--- src/rtl/multicycle_ctrl_pkg.sv ---
// Shared encodings for the multi-cycle MIPS control FSM:
// states, opcodes, ALU op codes, mux selects and the control word.
package mc_pkg;

  typedef enum logic [3:0] {
    S_FETCH     = 4'd0,
    S_DECODE    = 4'd1,
    S_MEM_ADR   = 4'd2,
    S_MEM_READ  = 4'd3,
    S_MEM_WB    = 4'd4,
    S_MEM_WRITE = 4'd5,
    S_EXECUTE   = 4'd6,
    S_R_WB      = 4'd7,
    S_BRANCH    = 4'd8,
    S_JUMP      = 4'd9,
    S_ADDI_EXEC = 4'd10,
    S_ADDI_WB   = 4'd11
  } state_t;

  localparam logic [5:0] OP_RTYPE = 6'b000000;
  localparam logic [5:0] OP_LW    = 6'b100011;
  localparam logic [5:0] OP_SW    = 6'b101011;
  localparam logic [5:0] OP_BEQ   = 6'b000100;
  localparam logic [5:0] OP_J     = 6'b000010;
  localparam logic [5:0] OP_ADDI  = 6'b001000;

  localparam logic [1:0] ALUOP_ADD   = 2'b00;
  localparam logic [1:0] ALUOP_SUB   = 2'b01;
  localparam logic [1:0] ALUOP_FUNCT = 2'b10;

  localparam logic [1:0] SRCB_RT     = 2'b00;
  localparam logic [1:0] SRCB_FOUR   = 2'b01;
  localparam logic [1:0] SRCB_IMM    = 2'b10;
  localparam logic [1:0] SRCB_IMM_SH = 2'b11;

  localparam logic [1:0] PCSRC_ALU    = 2'b00;
  localparam logic [1:0] PCSRC_ALUOUT = 2'b01;
  localparam logic [1:0] PCSRC_JUMP   = 2'b10;

  typedef struct packed {
    logic       pc_write;
    logic       pc_write_cond;
    logic [1:0] pc_source;
    logic       iord;
    logic       mem_read;
    logic       mem_write;
    logic       ir_write;
    logic       reg_dst;
    logic       reg_write;
    logic       mem_to_reg;
    logic       alu_src_a;
    logic [1:0] alu_src_b;
    logic [1:0] alu_op;
  } ctrl_t;

endpackage

--- src/rtl/multicycle_ctrl_if.sv ---
// Control/status bundle between the FSM (master) and the datapath (slave).
interface multicycle_ctrl_if;
  logic [5:0] opCode;
  logic       zero;
  logic       memReady;
  logic       pcEn;
  logic [1:0] pcSource;
  logic       iorD;
  logic       memRead;
  logic       memWrite;
  logic       irWrite;
  logic       regDst;
  logic       regWrite;
  logic       memToReg;
  logic       aluSrcA;
  logic [1:0] aluSrcB;
  logic [1:0] aluOp;
  logic       illegalOp;
  logic [3:0] state;

  modport master (
    input  opCode, zero, memReady,
    output pcEn, pcSource, iorD, memRead, memWrite, irWrite,
    output regDst, regWrite, memToReg, aluSrcA, aluSrcB, aluOp,
    output illegalOp, state
  );

  modport slave (
    output opCode, zero, memReady,
    input  pcEn, pcSource, iorD, memRead, memWrite, irWrite,
    input  regDst, regWrite, memToReg, aluSrcA, aluSrcB, aluOp,
    input  illegalOp, state
  );
endinterface

--- src/rtl/multicycle_ctrl_out_decode.sv ---
// Moore output decode: state (plus memReady in FETCH) -> control word.
// Build option MULTICYCLE_ADDI_EN enables the addi states.
import mc_pkg::*;

module mc_out_decode (
  input  state_t state,
  input  logic   mem_ready,
  output ctrl_t  ctrl
);

  always_comb begin
    ctrl = '0;
    case (state)
      S_FETCH: begin
        ctrl.mem_read  = 1'b1;
        ctrl.alu_src_b = SRCB_FOUR;
        ctrl.alu_op    = ALUOP_ADD;
        ctrl.pc_source = PCSRC_ALU;
        ctrl.ir_write  = mem_ready;
        ctrl.pc_write  = mem_ready;
      end
      S_DECODE: begin
        ctrl.alu_src_b = SRCB_IMM_SH;
        ctrl.alu_op    = ALUOP_ADD;
      end
      S_MEM_ADR: begin
        ctrl.alu_src_a = 1'b1;
        ctrl.alu_src_b = SRCB_IMM;
        ctrl.alu_op    = ALUOP_ADD;
      end
      S_MEM_READ: begin
        ctrl.mem_read = 1'b1;
        ctrl.iord     = 1'b1;
      end
      S_MEM_WB: begin
        ctrl.reg_write  = 1'b1;
        ctrl.mem_to_reg = 1'b1;
      end
      S_MEM_WRITE: begin
        ctrl.mem_write = 1'b1;
        ctrl.iord      = 1'b1;
      end
      S_EXECUTE: begin
        ctrl.alu_src_a = 1'b1;
        ctrl.alu_src_b = SRCB_RT;
        ctrl.alu_op    = ALUOP_FUNCT;
      end
      S_R_WB: begin
        ctrl.reg_write = 1'b1;
        ctrl.reg_dst   = 1'b1;
      end
      S_BRANCH: begin
        ctrl.alu_src_a     = 1'b1;
        ctrl.alu_src_b     = SRCB_RT;
        ctrl.alu_op        = ALUOP_SUB;
        ctrl.pc_write_cond = 1'b1;
        ctrl.pc_source     = PCSRC_ALUOUT;
      end
      S_JUMP: begin
        ctrl.pc_write  = 1'b1;
        ctrl.pc_source = PCSRC_JUMP;
      end
`ifdef MULTICYCLE_ADDI_EN
      S_ADDI_EXEC: begin
        ctrl.alu_src_a = 1'b1;
        ctrl.alu_src_b = SRCB_IMM;
        ctrl.alu_op    = ALUOP_ADD;
      end
      S_ADDI_WB: begin
        ctrl.reg_write = 1'b1;
      end
`else
      S_ADDI_EXEC, S_ADDI_WB: ctrl = '0;
`endif
      default: ctrl = '0;
    endcase
  end

endmodule

--- src/rtl/multicycle_ctrl.sv ---
// Multi-cycle MIPS main control FSM: state register, next state, pcEn.
// Build option MULTICYCLE_ADDI_EN adds the addi execute/write-back path.
import mc_pkg::*;

module multicycle_ctrl (
  input logic              clk,
  input logic              reset,
  multicycle_ctrl_if.master bus
);

  state_t state_q;
  state_t next;
  logic   illegal;
  ctrl_t  dec;
  ctrl_t  c;

  always_ff @(posedge clk) begin
    if (reset) state_q <= S_FETCH;
    else       state_q <= next;
  end

  always_comb begin
    next    = S_FETCH;
    illegal = 1'b0;
    case (state_q)
      S_FETCH:     next = bus.memReady ? S_DECODE : S_FETCH;
      S_DECODE: begin
        unique case (1'b1)
          (bus.opCode == OP_LW) || (bus.opCode == OP_SW):
            next = S_MEM_ADR;
          bus.opCode == OP_RTYPE: next = S_EXECUTE;
          bus.opCode == OP_BEQ:   next = S_BRANCH;
          bus.opCode == OP_J:     next = S_JUMP;
`ifdef MULTICYCLE_ADDI_EN
          bus.opCode == OP_ADDI:  next = S_ADDI_EXEC;
`endif
          default: begin
            next    = S_FETCH;
            illegal = 1'b1;
          end
        endcase
      end
      S_MEM_ADR:
        next = (bus.opCode == OP_LW) ? S_MEM_READ : S_MEM_WRITE;
      S_MEM_READ:  next = bus.memReady ? S_MEM_WB : S_MEM_READ;
      S_MEM_WB:    next = S_FETCH;
      S_MEM_WRITE: next = bus.memReady ? S_FETCH : S_MEM_WRITE;
      S_EXECUTE:   next = S_R_WB;
      S_R_WB:      next = S_FETCH;
      S_BRANCH:    next = S_FETCH;
      S_JUMP:      next = S_FETCH;
`ifdef MULTICYCLE_ADDI_EN
      S_ADDI_EXEC: next = S_ADDI_WB;
      S_ADDI_WB:   next = S_FETCH;
`else
      S_ADDI_EXEC, S_ADDI_WB: next = S_FETCH;
`endif
      default:     next = S_FETCH;
    endcase
  end

  mc_out_decode u_dec (
    .state     (state_q),
    .mem_ready (bus.memReady),
    .ctrl      (dec)
  );

  // Reset forces every output low in the same cycle, not just after the edge.
  assign c = reset ? '0 : dec;

  assign bus.pcEn      = c.pc_write | (c.pc_write_cond & bus.zero);
  assign bus.pcSource  = c.pc_source;
  assign bus.iorD      = c.iord;
  assign bus.memRead   = c.mem_read;
  assign bus.memWrite  = c.mem_write;
  assign bus.irWrite   = c.ir_write;
  assign bus.regDst    = c.reg_dst;
  assign bus.regWrite  = c.reg_write;
  assign bus.memToReg  = c.mem_to_reg;
  assign bus.aluSrcA   = c.alu_src_a;
  assign bus.aluSrcB   = c.alu_src_b;
  assign bus.aluOp     = c.alu_op;
  assign bus.illegalOp = illegal & ~reset;
  assign bus.state     = reset ? 4'd0 : state_q;

endmodule
--- src/flat_wrapper.sv ---
// flat-port wrapper written by rule: the top's interface ports become plain ports
module multicycle_ctrl_flat 
  (clk, reset, bus_opCode, bus_zero, bus_memReady, bus_pcEn, bus_pcSource, bus_iorD, bus_memRead, bus_memWrite, bus_irWrite, bus_regDst, bus_regWrite, bus_memToReg, bus_aluSrcA, bus_aluSrcB, bus_aluOp, bus_illegalOp, bus_state);
  multicycle_ctrl_if bus_i ();
  input logic clk;
  input logic reset;
  input wire logic [$bits(bus_i.opCode)-1:0] bus_opCode;
  input wire logic [$bits(bus_i.zero)-1:0] bus_zero;
  input wire logic [$bits(bus_i.memReady)-1:0] bus_memReady;
  output wire logic [$bits(bus_i.pcEn)-1:0] bus_pcEn;
  output wire logic [$bits(bus_i.pcSource)-1:0] bus_pcSource;
  output wire logic [$bits(bus_i.iorD)-1:0] bus_iorD;
  output wire logic [$bits(bus_i.memRead)-1:0] bus_memRead;
  output wire logic [$bits(bus_i.memWrite)-1:0] bus_memWrite;
  output wire logic [$bits(bus_i.irWrite)-1:0] bus_irWrite;
  output wire logic [$bits(bus_i.regDst)-1:0] bus_regDst;
  output wire logic [$bits(bus_i.regWrite)-1:0] bus_regWrite;
  output wire logic [$bits(bus_i.memToReg)-1:0] bus_memToReg;
  output wire logic [$bits(bus_i.aluSrcA)-1:0] bus_aluSrcA;
  output wire logic [$bits(bus_i.aluSrcB)-1:0] bus_aluSrcB;
  output wire logic [$bits(bus_i.aluOp)-1:0] bus_aluOp;
  output wire logic [$bits(bus_i.illegalOp)-1:0] bus_illegalOp;
  output wire logic [$bits(bus_i.state)-1:0] bus_state;
  assign bus_i.opCode = bus_opCode;
  assign bus_i.zero = bus_zero;
  assign bus_i.memReady = bus_memReady;
  assign bus_pcEn = bus_i.pcEn;
  assign bus_pcSource = bus_i.pcSource;
  assign bus_iorD = bus_i.iorD;
  assign bus_memRead = bus_i.memRead;
  assign bus_memWrite = bus_i.memWrite;
  assign bus_irWrite = bus_i.irWrite;
  assign bus_regDst = bus_i.regDst;
  assign bus_regWrite = bus_i.regWrite;
  assign bus_memToReg = bus_i.memToReg;
  assign bus_aluSrcA = bus_i.aluSrcA;
  assign bus_aluSrcB = bus_i.aluSrcB;
  assign bus_aluOp = bus_i.aluOp;
  assign bus_illegalOp = bus_i.illegalOp;
  assign bus_state = bus_i.state;
  multicycle_ctrl u_core (.clk(clk), .reset(reset), .bus(bus_i));
endmodule
--- config.mk ---
export PLATFORM = asap7
export DESIGN_NAME = multicycle_ctrl_flat
export DESIGN_NICKNAME = d
export VERILOG_FILES = /design/src/rtl/multicycle_ctrl_pkg.sv /design/src/rtl/multicycle_ctrl_if.sv /design/src/rtl/multicycle_ctrl_out_decode.sv /design/src/rtl/multicycle_ctrl.sv /design/src/flat_wrapper.sv
export SDC_FILE = /design/constraint.sdc
export NUM_CORES = 1
export LEC_CHECK = 0
export BUFFER_PORTS_ARGS = -buffer_cell BUFx4_ASAP7_75t_R
export CAP_MARGIN = 20
export CORE_MARGIN = 2
export CORE_UTILIZATION = 39
export CORNER = TC
export DETAILED_ROUTE_END_ITERATION = 12
export GPL_TIMING_DRIVEN = 0
export PLACE_DENSITY = 0.74
export SLEW_MARGIN = 20
export SYNTH_ARGS = -nofsm -noshare
export SYNTH_HDL_FRONTEND = slang
export SYNTH_SLANG_ARGS = --single-unit
--- constraint.sdc ---
# times in ps, capacitances in fF
create_clock -name clk -period 530 [get_ports clk]
set_input_delay 79.5 -clock clk [delete_from_list [all_inputs] [get_ports clk]]
set_output_delay 79.5 -clock clk [all_outputs]
set_load 0.5 [all_outputs]
# --- Word-level counts from Yosys, hierarchy flattened ---
# Index checks and enable logic that the tools add are counted.
word_totals:
  latch_bits: 0
  out_inout_bits: 20
  mem_count: 0
  ram_bits: 0
  regBits: 4
  romBits: 0
  wordCells: 48
classes:
  shift: 0
  magnitude_cmp: 0
  add_sub_neg: 0
  bitwise: 4
  n_div: 0
  n_reduce_logical: 8
  n_eq_ne: 13
  muxes: 22
  n_mul: 0
ops:
  columns: ["operator", "n"]
  rows:
  - ["4-bit case mux with 6 select lines", 1]
  - ["4-bit case mux with 5 select lines", 1]
  - ["4-bit by 3-bit equality test with 1-bit output (second input constant)", 4]
  - ["16-bit 2-to-1 mux", 1]
  - ["4-bit case mux with 4 select lines", 1]
  - ["6-bit equality test (second input constant)", 2]
  - ["1-bit 2-to-1 mux", 12]
  - ["3-bit 2-to-1 mux", 3]
  - ["4-bit by 2-bit equality test with 1-bit output (second input constant)", 2]
  - ["4-bit equality test (second input constant)", 2]
  - ["6-bit by 2-bit equality test with 1-bit output (second input constant)", 1]
  - ["6-bit by 3-bit equality test with 1-bit output (second input constant)", 1]
  - ["6-bit zero test", 1]
  - ["2-bit OR reduction", 3]
  - ["4-bit by 1-bit equality test with 1-bit output (second input constant)", 1]
  - ["4-bit zero test", 1]
  - ["4-bit 2-to-1 mux", 1]
  - ["2-bit case mux with 2 select lines", 1]
  - ["4-bit OR reduction", 1]
  - ["3-bit OR reduction", 1]
  - ["1-bit AND", 2]
  - ["1-bit case mux with 2 select lines", 1]
  - ["1-bit logical OR", 1]
  - ["1-bit NOT", 1]
  - ["1-bit OR", 1]

# --- Logic depth before layout (Yosys ltp) ---
# Gate-level depths: netlist (run 1).
depth:
  word_depth: 6
  mapped_depth: 5
  mapped_depth_nobuf: 4

# --- Modules after synthesis ---
# A second synthesis (run 1) with hierarchy kept.
hier_totals:
  hier_cells: 106
  hier_area_um2: 10.585
modules_own_cells:
  columns: ["module", "cells_each", "instances", "area_per_inst_um2"]
  rows:
  - ["multicycle_ctrl", 71, 1, 7.319]
  - ["mc_out_decode", 35, 1, 3.266]

# --- Worst setup path after synthesis (run 1) ---
# Ideal clock, no wire load.
synth_path:
  path_kind: "input -> output"
  startpoint: "input reset"
  endpoint: "output bus_pcEn"
  arrival_ps: 187.2
  path_slack_ps: 263.3
  n_path_buf: 1
  t_required_ps: 450.5
  path_stages: 5
  path_cell_list: "BUFx6f > INVx4 > AND2x2 > AND5x2 > AO21x1"
synth_between:
  elab_chain_len: 3
synth_lines:
  columns: ["element", "line_no", "rtl"]
  rows:
  - ["start, declared", "flat_wrapper.sv:6", "input logic reset;"]
  - ["16-bit 2-to-1 mux *", "multicycle_ctrl.sv:69", "assign c = reset ? '0 : dec;"]
  - ["1-bit AND", "multicycle_ctrl.sv:71", "assign bus.pcEn = c.pc_write | (c.pc_write_cond & bus.zero);"]
  - ["1-bit OR *", "multicycle_ctrl.sv:71", null]
  - ["end, declared", "flat_wrapper.sv:10", "output wire logic [$bits(bus_i.pcEn)-1:0] bus_pcEn;"]
# Every way passes the cells marked *; elsewhere a longest branch is shown, timed or not.

# --- Final worst setup path (run 1) ---
layout_path:
  startpoint: "input bus_opCode[5]"
  endpoint: "output bus_illegalOp"
layout_between:
  elab_chain_len: 6
  elab_cells_between_ends: 10
layout_lines:
  columns: ["element", "line_no", "rtl"]
  rows:
  - ["start, declared", "flat_wrapper.sv:7", "input wire logic [$bits(bus_i.opCode)-1:0] bus_opCode;"]
  - ["6-bit equality test", "multicycle_ctrl.sv:29", "(bus.opCode == OP_LW) || (bus.opCode == OP_SW):"]
  - ["1-bit logical OR", "multicycle_ctrl.sv:29", null]
  - ["4-bit OR reduction (no source line) *", null, null]
  - ["1-bit 2-to-1 mux *", "multicycle_ctrl.sv:28", "unique case (1'b1)"]
  - ["1-bit 2-to-1 mux *", "multicycle_ctrl.sv:25", "case (state_q)"]
  - ["1-bit AND *", "multicycle_ctrl.sv:83", "assign bus.illegalOp = illegal & ~reset;"]
  - ["end, declared", "flat_wrapper.sv:22", "output wire logic [$bits(bus_i.illegalOp)-1:0] bus_illegalOp;"]
# Marks and branches as above.

==> impl_metrics.json, run 1 <==
{
  "ys.flop_type": "DFFHQNx1",
  "worstSkewPairLatency_ps": 33,
  "route.vias.total": 745,
  "fin_skew_ps": 1.21,
  "root_buffer": "BUFx2",
  "postSynthCellCount": 79,
  "synthSimpleGateAreaFrac_pct": 47.8,
  "power.density_nw_per_um2": 2330,
  "core_um2": 19.8,
  "io_pins": 30,
  "reg_top3": "u_core.state_q x4",
  "cp-start-kind": "input pin",
  "drc": 0,
  "detail_route.iter0.violations": 2,
  "start_util_pct": 43.2,
  "layout_commonest_cell": "BUFx4",
  "max_cap_viol_count": 0,
  "cts_tree": "built",
  "drive_above_1_share_pct": 51.4,
  "critPathMaxFanout": 4,
  "maxSlewHeadroom_pct": 83.7,
  "syn-num-nets": 89,
  "synth_warnings": 1,
  "wl_m4_um": 29,
  "worst_pin_slew_ps": 52.2,
  "ys_async_sr_fraction_pct": 0,
  "synth_compound_area_share_pct": 19.7,
  "wl_m2_um": 86,
  "synth_cell_types": 28,
  "clkSlewWorstSetupHoldPaths_ps": 9,
  "drtPass1Iterations": 2,
  "holdPathStages": 3,
  "p_sw_share_pct": 28.1,
  "synth_fa_ha_area_share_pct": 0,
  "ir_drop_mv": 0.678,
  "worst-setup-path-type": "input pin to output pin",
  "period_needed_ps": 315,
  "drtAntennaViolNets": 0,
  "finalSetupViolations": 0,
  "finalHoldViolCount": 0,
  "via_per_inst": 5.28,
  "cts.path.max_buffers": 2,
  "grt_setup_unrepaired": "false",
  "wl_per_cell_um": 1.50,
  "cp_slowest_cell": "OR3x1",
  "largest_reg_flops": 4,
  "wl_m3_um": 87,
  "cp.required_ps": 451,
  "ys_ff_latch": 4,
  "hold_path_class": "input pin to flip-flop",
  "wirelength_um": 212,
  "clock.fmax_ghz": 3.18,
  "dieWidth_um": 8.69,
  "ys_seq_area_share_pct": 13.6,
  "synth_xor_xnor_area_share_pct": 5.61,
  "cts_resized": 0,
  "diodes": 0,
  "r2r_slack_ps": 327,
  "dieArea_um2": 75.5,
  "grt_overflow": 0,
  "power.total_mw": 0.0291,
  "internal_power_mw": 0.0209,
  "finalCritPeriodShare_pct": 59.4,
  "ff2ff_path_depth": 5,
  "cts.sinks": 4,
  "postCtsHoldBufs": 0,
  "port_buffers": 27,
  "track_usage_pct": 3.35,
  "cts.htree.levels": 1,
  "p_leak_nw": 13.7,
  "cp-end-kind": "output pin",
  "avgSynthCellArea_um2": 0.109,
  "final_cell_mix": "BUFx4, INVx1, AND3x1",
  "worstPathCellList": "BUFx4 > OR3x1 > AO21x1 > AO21x1 > AND2x2 > BUFx4",
  "seqPwrFrac_pct": 32.7,
  "synth_comb_area_leader": "simple AND/OR/NAND/NOR gates",
  "clkPwrFrac_pct": 30.3,
  "nets": 121,
  "fin_tns_setup_ps": 0,
  "die_h_um": 8.69,
  "p_comb_share_pct": 37.0,
  "cts_buffers": 3,
  "hpwl_um": 188,
  "area_growth_pct": 45.6,
  "grt_pass1_vias": 705,
  "slew_violations": 0,
  "synth_area_um2": 8.57,
  "rows": 16,
  "grt_max_degree": 11,
  "gp_congestion": 0.519,
  "cts_setup_buffers": 0,
  "status": "finished clean",
  "grt_pass1_wl_um": 335,
  "cp_data_arrival_time_ps": 235,
  "regMostFlops": "u_core.state_q",
  "power_switching_mw": 0.00817,
  "cp_slowest_stage_delay_ps": 41
}
critical path, delay by kind of cell:
family          cells  cell delay, ps
compound gates      2              48
buf+inv             2              48
simple gates        2              59
final cells by class:
type	count	area [um^2]
timing repair buffer	27	2.76
multi-input combinational	60	6.27
tap	32	0.933
fill	129	7.35
buffer	7	0.744
clock buffer	3	0.219
sequential	4	1.17
inverter	8	0.394
Yosys cell counts, drive strengths merged (3+ instances only):
cell type  number  area share [%]
INV             8             4.6
BUF             7             8.7
AO21            6             6.1
OR2             3             3.1
NAND2           4             4.1
NOR2            7             7.8
AND4            4             4.8
AND3            7             7.1
OAI21           3             4.1
XOR2            3             5.6
OR3             3             3.1
AND2            6             6.1
DFFHQN          4              14
logic make-up after synthesis:
logic type      Yosys count
xor+xnor                  3
buf+inv                  15
flops                     4
compound gates           16
simple gates             41
per-stage QoR:
stage / area (um^2) / hold slack (ps) / setup WS [ps] / util [%] / instances
2_1_floorplan: 8.57 / 85.9 / 263 / - / 79
3_3_place_gp: 12.3 / 94.5 / 217 / 61.8 / 138
3_5_place_dp: 12.3 / 96.4 / 215 / 61.8 / 138
4_1_cts: 12.5 / 77.7 / 214 / 62.9 / 141
5_1_grt: 12.5 / 78.3 / 206 / 62.9 / 141
6_report: 12.5 / 78.2 / 215 / 62.9 / 141
routing by layer:
layer	vias to the layer above	part of all wire, %	GRT usage, %
M1	338	-	-
M2	358	41	7.14
M3	43	41	5.79
M4	6	14	2.18
M5	0	3.8	1.40
M6	0	0	0
M7	-	0	0
power by group through the flow:
stage          clock network, mW  registers [mW]  logic [mW]
6_report                 0.00881         0.00951      0.0108
5_1_grt                  0.00940         0.00953      0.0113
4_1_cts                  0.00892         0.00952      0.0109
3_5_place_dp                   0         0.00969      0.0108
3_3_place_gp                   0         0.00970      0.0108
2_1_floorplan                  0         0.00966     0.00660
worst paths after layout:
check,start,end
worst max-delay path,bus_opCode[5],bus_illegalOp
worst min-delay path,bus_opCode[4],u_core.state_q[3]
worst max register to register,u_core.state_q[1],u_core.state_q[0]
worst min register to register,u_core.state_q[3],u_core.state_q[2]
(Power assumes the default switching activity.)
==> run 2, diff against run 1 <==
- PLACE_DENSITY: 0.74 -> 0.77
- clock period: 530 -> 265 ps (I/O delays scaled with it)
==> run 2 against run 1 <==
Against the previous run: clock power grew 100%; core utilization is 8.5 points higher; critical path depth unchanged; register-to-register slack got worse by 280 ps; critical endpoint unchanged; non-clock buffer count grew 15; hold slack worse by 41 ps; worst setup slack lost 210 ps; final cell count up 11%; critical path type is now flip-flop to output pin; first-iteration DRC count unchanged; via count increased by 16%.
==> impl_metrics.json, run 2 (synthesis gave the netlist of run 1 again) <==
{
  "status": "finished clean",
  "via_per_inst": 5.54,
  "wl_per_cell_um": 1.52,
  "detail_route.iter0.violations": 2,
  "grt_overflow": 0,
  "cp-end-kind": "output pin",
  "start_util_pct": 43.2,
  "cts.sinks": 4,
  "finalHoldViolCount": 0,
  "final_cell_mix": "BUFx4, BUFx3, AND3x1",
  "reg2reg_from": "u_core.state_q[1]",
  "clock.fmax_ghz": 3.82,
  "layout_commonest_cell": "BUFx4",
  "grt_max_degree": 11,
  "hold_start": "bus_opCode[4]",
  "wirelength_um": 237,
  "track_usage_pct": 3.47,
  "grt_pass1_wl_um": 348,
  "port_buffers": 27,
  "fin_util_pct": 71.5,
  "worst_pin_slew_ps": 52.3,
  "cp-start-kind": "flip-flop",
  "period_needed_ps": 262,
  "die_h_um": 8.69,
  "hpwl_um": 190,
  "hold_ws_ps": 37.6,
  "gp_congestion": 0.503,
  "drive_above_1_share_pct": 61.3,
  "dieArea_um2": 75.5,
  "cp.required_ps": 225,
  "finalSetupViolations": 0,
  "grt_pass1_vias": 765,
  "area_growth_pct": 65.3,
  "place_inst": 138,
  "hold_path_class": "input pin to flip-flop",
  "regMostFlops": "u_core.state_q",
  "core_um2": 19.8,
  "clkSlewWorstSetupHoldPaths_ps": 9,
  "layout.cells.non_filler": 156,
  "worst-setup-path-type": "flip-flop to output pin",
  "maxSlewHeadroom_pct": 83.7,
  "io_pins": 30,
  "p_leak_nw": 17.6,
  "route.vias.total": 865,
  "drc": 0,
  "drtPass1Iterations": 3,
  "fin_area_um2": 14.2,
  "power.density_nw_per_um2": 4300,
  "cp_data_arrival_time_ps": 222,
  "drtAntennaViolNets": 0,
  "postCtsHoldBufs": 0,
  "largest_reg_flops": 4,
  "cts.path.max_buffers": 2,
  "cts_buffers": 3,
  "power.total_mw": 0.0610,
  "dieWidth_um": 8.69,
  "placed_cell_area_um2": 12.3,
  "ir_drop_mv": 1.51,
  "slew_violations": 0,
  "critPathMaxFanout": 6,
  "finalCritPeriodShare_pct": 98.8,
  "rows": 16,
  "grt_setup_unrepaired": "true",
  "diodes": 0,
  "fin_skew_ps": 1.04,
  "root_buffer": "BUFx2",
  "max_cap_viol_count": 0,
  "nets": 136,
  "reg_top3": "u_core.state_q x4",
  "startpoint": "u_core.state_q[3]",
  "cts_tree": "built",
  "worstSkewPairLatency_ps": 34,
  "cts.htree.levels": 1
}
-- run 2: changes by cell type in the layout (fill, tap and decap cells not counted) --
cell	change
BUFx3	+14
INVx1	-4
INVx2	+4
BUFx6f	+3
AND2x2	-2
AND2x4	+2
BUFx4	-2
NAND2x1	-1
NAND2x2	+1
-- run 2: final timing paths --
| check | endpoint | slack [ps] | cells past startpoint |
|---|---|---|---|
| worst max-delay path | bus_illegalOp | 3 | 6 |
| worst min-delay path | u_core.state_q[3] | 38 | 3 |
| worst max register to register | u_core.state_q[0] | 47 | 6 |
| worst min register to register | u_core.state_q[2] | 107 | 4 |
-- run 2: stage by stage --
step           worst slack (ps)  TNS, ps
2_1_floorplan              57.2        0
3_3_place_gp               26.7        0
3_5_place_dp               27.0        0
4_1_cts                   -6.70    -13.9
5_1_grt                   -2.41    -4.54
6_report                   3.26        0
-- run 2: final cells by class --
class	count	area, um^2
clock buffer	3	0.219
buffer	6	0.758
sequential	4	1.17
fill	115	5.66
tap	32	0.933
timing repair buffer	43	4.20
inverter	8	0.452
multi-input combinational	60	6.44
-- run 2: power by group --
part           leakage, nW  switching [mW]  internal (mW)  total (mW)
logic                 16.5          0.0102         0.0137      0.0240
clock network        0.205         0.00663         0.0114      0.0180
registers            0.883        0.000536         0.0185      0.0191
-- run 2: worst max-delay path, cell delays in order (launching register included) --
cell and delay [ps]:
DFFHQNx1 63, BUFx6f 27, NAND2x2 9, OR3x1 34, NOR2x1 15, AND2x2 23, BUFx6f 15
-- run 2: repair_timing --
item / CTS / global route
pin swaps: 1 / 5
setup endpoints to repair: 3 / 4
gates cloned: 0 / 1
resized for setup: 1 / 11
setup buffers: 1 / 14
-- run 2: layer usage --
layer  GRT usage, %  wire [um]  vias to the layer above  share of wire, %
M3             6.15        105                       53                44
M4             2.18         27                        7                11
M2             7.28         96                      437                41
M1                -          -                      368                 -
M6                0          0                        0                 0
M7                0          0                        -                 0
M5             1.45          8                        0               3.4
==> run 3, diff against run 2 <==
==> constraint.sdc (replaced) <==
# times in ps, capacitances in fF
create_clock -name clk -period 265 [get_ports clk]
set_input_delay 39.75 -clock clk [delete_from_list [all_inputs] [get_ports clk]]
set_output_delay 39.75 -clock clk [all_outputs]
set_load 10 [all_outputs]
==> run 3 against run 2 <==
Against the previous run: the flow now finishes with violations (setup timing); sequential cell count unchanged; sequential power is essentially flat; wire length down 2.5%; critical path type unchanged; highest routed layer unchanged.
==> impl_metrics.json, run 3 (synthesis gave the netlist of run 1 again) <==
{
  "clkSlewWorstSetupHoldPaths_ps": 9,
  "p_sw_share_pct": 35.2,
  "dieWidth_um": 8.69,
  "r2r_slack_ps": 41,
  "ir_drop_mv": 1.56,
  "cp_data_arrival_time_ps": 227,
  "diodes": 0,
  "dp_slack_ps": 13.7,
  "power.density_nw_per_um2": 4760,
  "internal_power_mw": 0.0444,
  "wl_m4_um": 29,
  "drtPass1Iterations": 2,
  "placed_cell_area_um2": 12.3,
  "cts.path.max_buffers": 2,
  "cp-start-kind": "flip-flop",
  "wl_per_cell_um": 1.46,
  "fin_skew_ps": 1.07,
  "wl_m3_um": 104,
  "nets": 138,
  "detail_route.iter0.violations": 23,
  "port_buffers": 27,
  "hpwl_um": 192,
  "drive_above_1_share_pct": 63.5,
  "largest_reg_flops": 4,
  "hold_path_class": "input pin to flip-flop",
  "core_um2": 19.8,
  "grt_pass1_vias": 840,
  "grt_setup_unrepaired": "true",
  "rows": 16,
  "worst-setup-path-type": "flip-flop to output pin",
  "via_per_inst": 5.42,
  "drc": 0,
  "postCtsHoldBufs": 0,
  "maxSlewHeadroom_pct": 87.7,
  "p_comb_share_pct": 46.3,
  "layout_commonest_cell": "BUFx4",
  "power.total_mw": 0.0685,
  "violations": "setup timing",
  "finalCritPeriodShare_pct": 101,
  "critPathMaxFanout": 4,
  "dieArea_um2": 75.5,
  "status": "complete, but fails checks",
  "final_cell_mix": "BUFx4, BUFx3, BUFx6f",
  "drtAntennaViolNets": 0,
  "wirelength_um": 231,
  "regMostFlops": "u_core.state_q",
  "clkPwrFrac_pct": 26.2,
  "reg_top3": "u_core.state_q x4",
  "max_cap_viol_count": 0,
  "power_switching_mw": 0.0242,
  "hold_ws_ps": 37.3,
  "area_growth_pct": 68.0,
  "place_inst": 138,
  "grt_pass1_wl_um": 376,
  "io_pins": 30,
  "cts.sinks": 4,
  "wl_m2_um": 87,
  "cts.htree.levels": 1,
  "finalSetupViolations": 1,
  "fin_ws_ps": -1.83,
  "gp_congestion": 0.504,
  "finalHoldViolCount": 0,
  "route.vias.total": 856,
  "cp-end-kind": "output pin",
  "clock.fmax_ghz": 3.75,
  "layout.cells.non_filler": 158,
  "start_util_pct": 43.2,
  "p_leak_nw": 18.2,
  "root_buffer": "BUFx2",
  "track_usage_pct": 3.72,
  "die_h_um": 8.69,
  "worst_pin_slew_ps": 39.3,
  "fin_area_um2": 14.4,
  "period_needed_ps": 267,
  "cp.required_ps": 225,
  "cts_tree": "built",
  "slew_violations": 0,
  "worstSkewPairLatency_ps": 34,
  "seqPwrFrac_pct": 27.5,
  "grt_max_degree": 11,
  "cts_buffers": 3,
  "grt_overflow": 0
}
[run 3: changes by cell type in the layout (fill, tap and decap cells not counted), sizes merged]
cell / change
BUF: +2
[run 3: final cells by class]
type                            instances  area, um^2
Multi-Input combinational cell         60        6.37
Fill cell                             113        5.42
Timing Repair Buffer                   44        4.43
Sequential cell                         4        1.17
Tap cell                               32       0.933
Buffer                                  7       0.831
Inverter                                8       0.452
Clock buffer                            3       0.219
[run 3: power by group through the flow]
stage | Clock [mW] | Combinational (mW) | Sequential, mW
global route | 0.0192 | 0.0329 | 0.0188
detailed placement | 0 | 0.0285 | 0.0194
global placement | 0 | 0.0284 | 0.0194
finish | 0.0180 | 0.0318 | 0.0188
CTS | 0.0182 | 0.0297 | 0.0190
floorplan | 0 | 0.0200 | 0.0193
[run 3: repair_timing]
action                     4_1_cts  5_1_grt
pin swaps                        2        3
gates cloned                     0        1
gates resized for setup         11        6
setup endpoints to repair        8        7
setup buffers                    9        7
hold endpoints to repair         0        0
[run 3: layer usage]
metal / part of all wire, % / vias up / track usage [%]
M1: - / 372 / -
M2: 38 / 429 / 6.96
M3: 45 / 47 / 7.44
M4: 13 / 8 / 2.24
M5: 3.9 / 0 / 1.51
M6: 0 / 0 / 0
M7: 0 / - / 0
[run 3: path summary, 6_finish.rpt]
check / startpoint / endpoint / cells past startpoint
worst max-delay path: u_core.state_q[3] / bus_illegalOp / 6
worst min-delay path: bus_opCode[4] / u_core.state_q[3] / 3
worst max register to register: u_core.state_q[3] / u_core.state_q[3] / 7
worst min register to register: u_core.state_q[3] / u_core.state_q[2] / 4
[run 3: worst max-delay path, cell delays in order (launching register included)]
cell and delay, ps:
DFFHQNx1 62, BUFx6f 25, NAND2x1 10, OR3x1 34
NOR2x1 16, AND2x2 22, BUFx6f 22
[run 3: through the flow]
stage	util (%)	setup TNS [ps]
after global placement	62.1	0
after CTS	68.5	-1.04
after detailed placement	62.1	0
after floorplan	-	0
final	72.6	-1.83
after global routing	72.6	-14.8
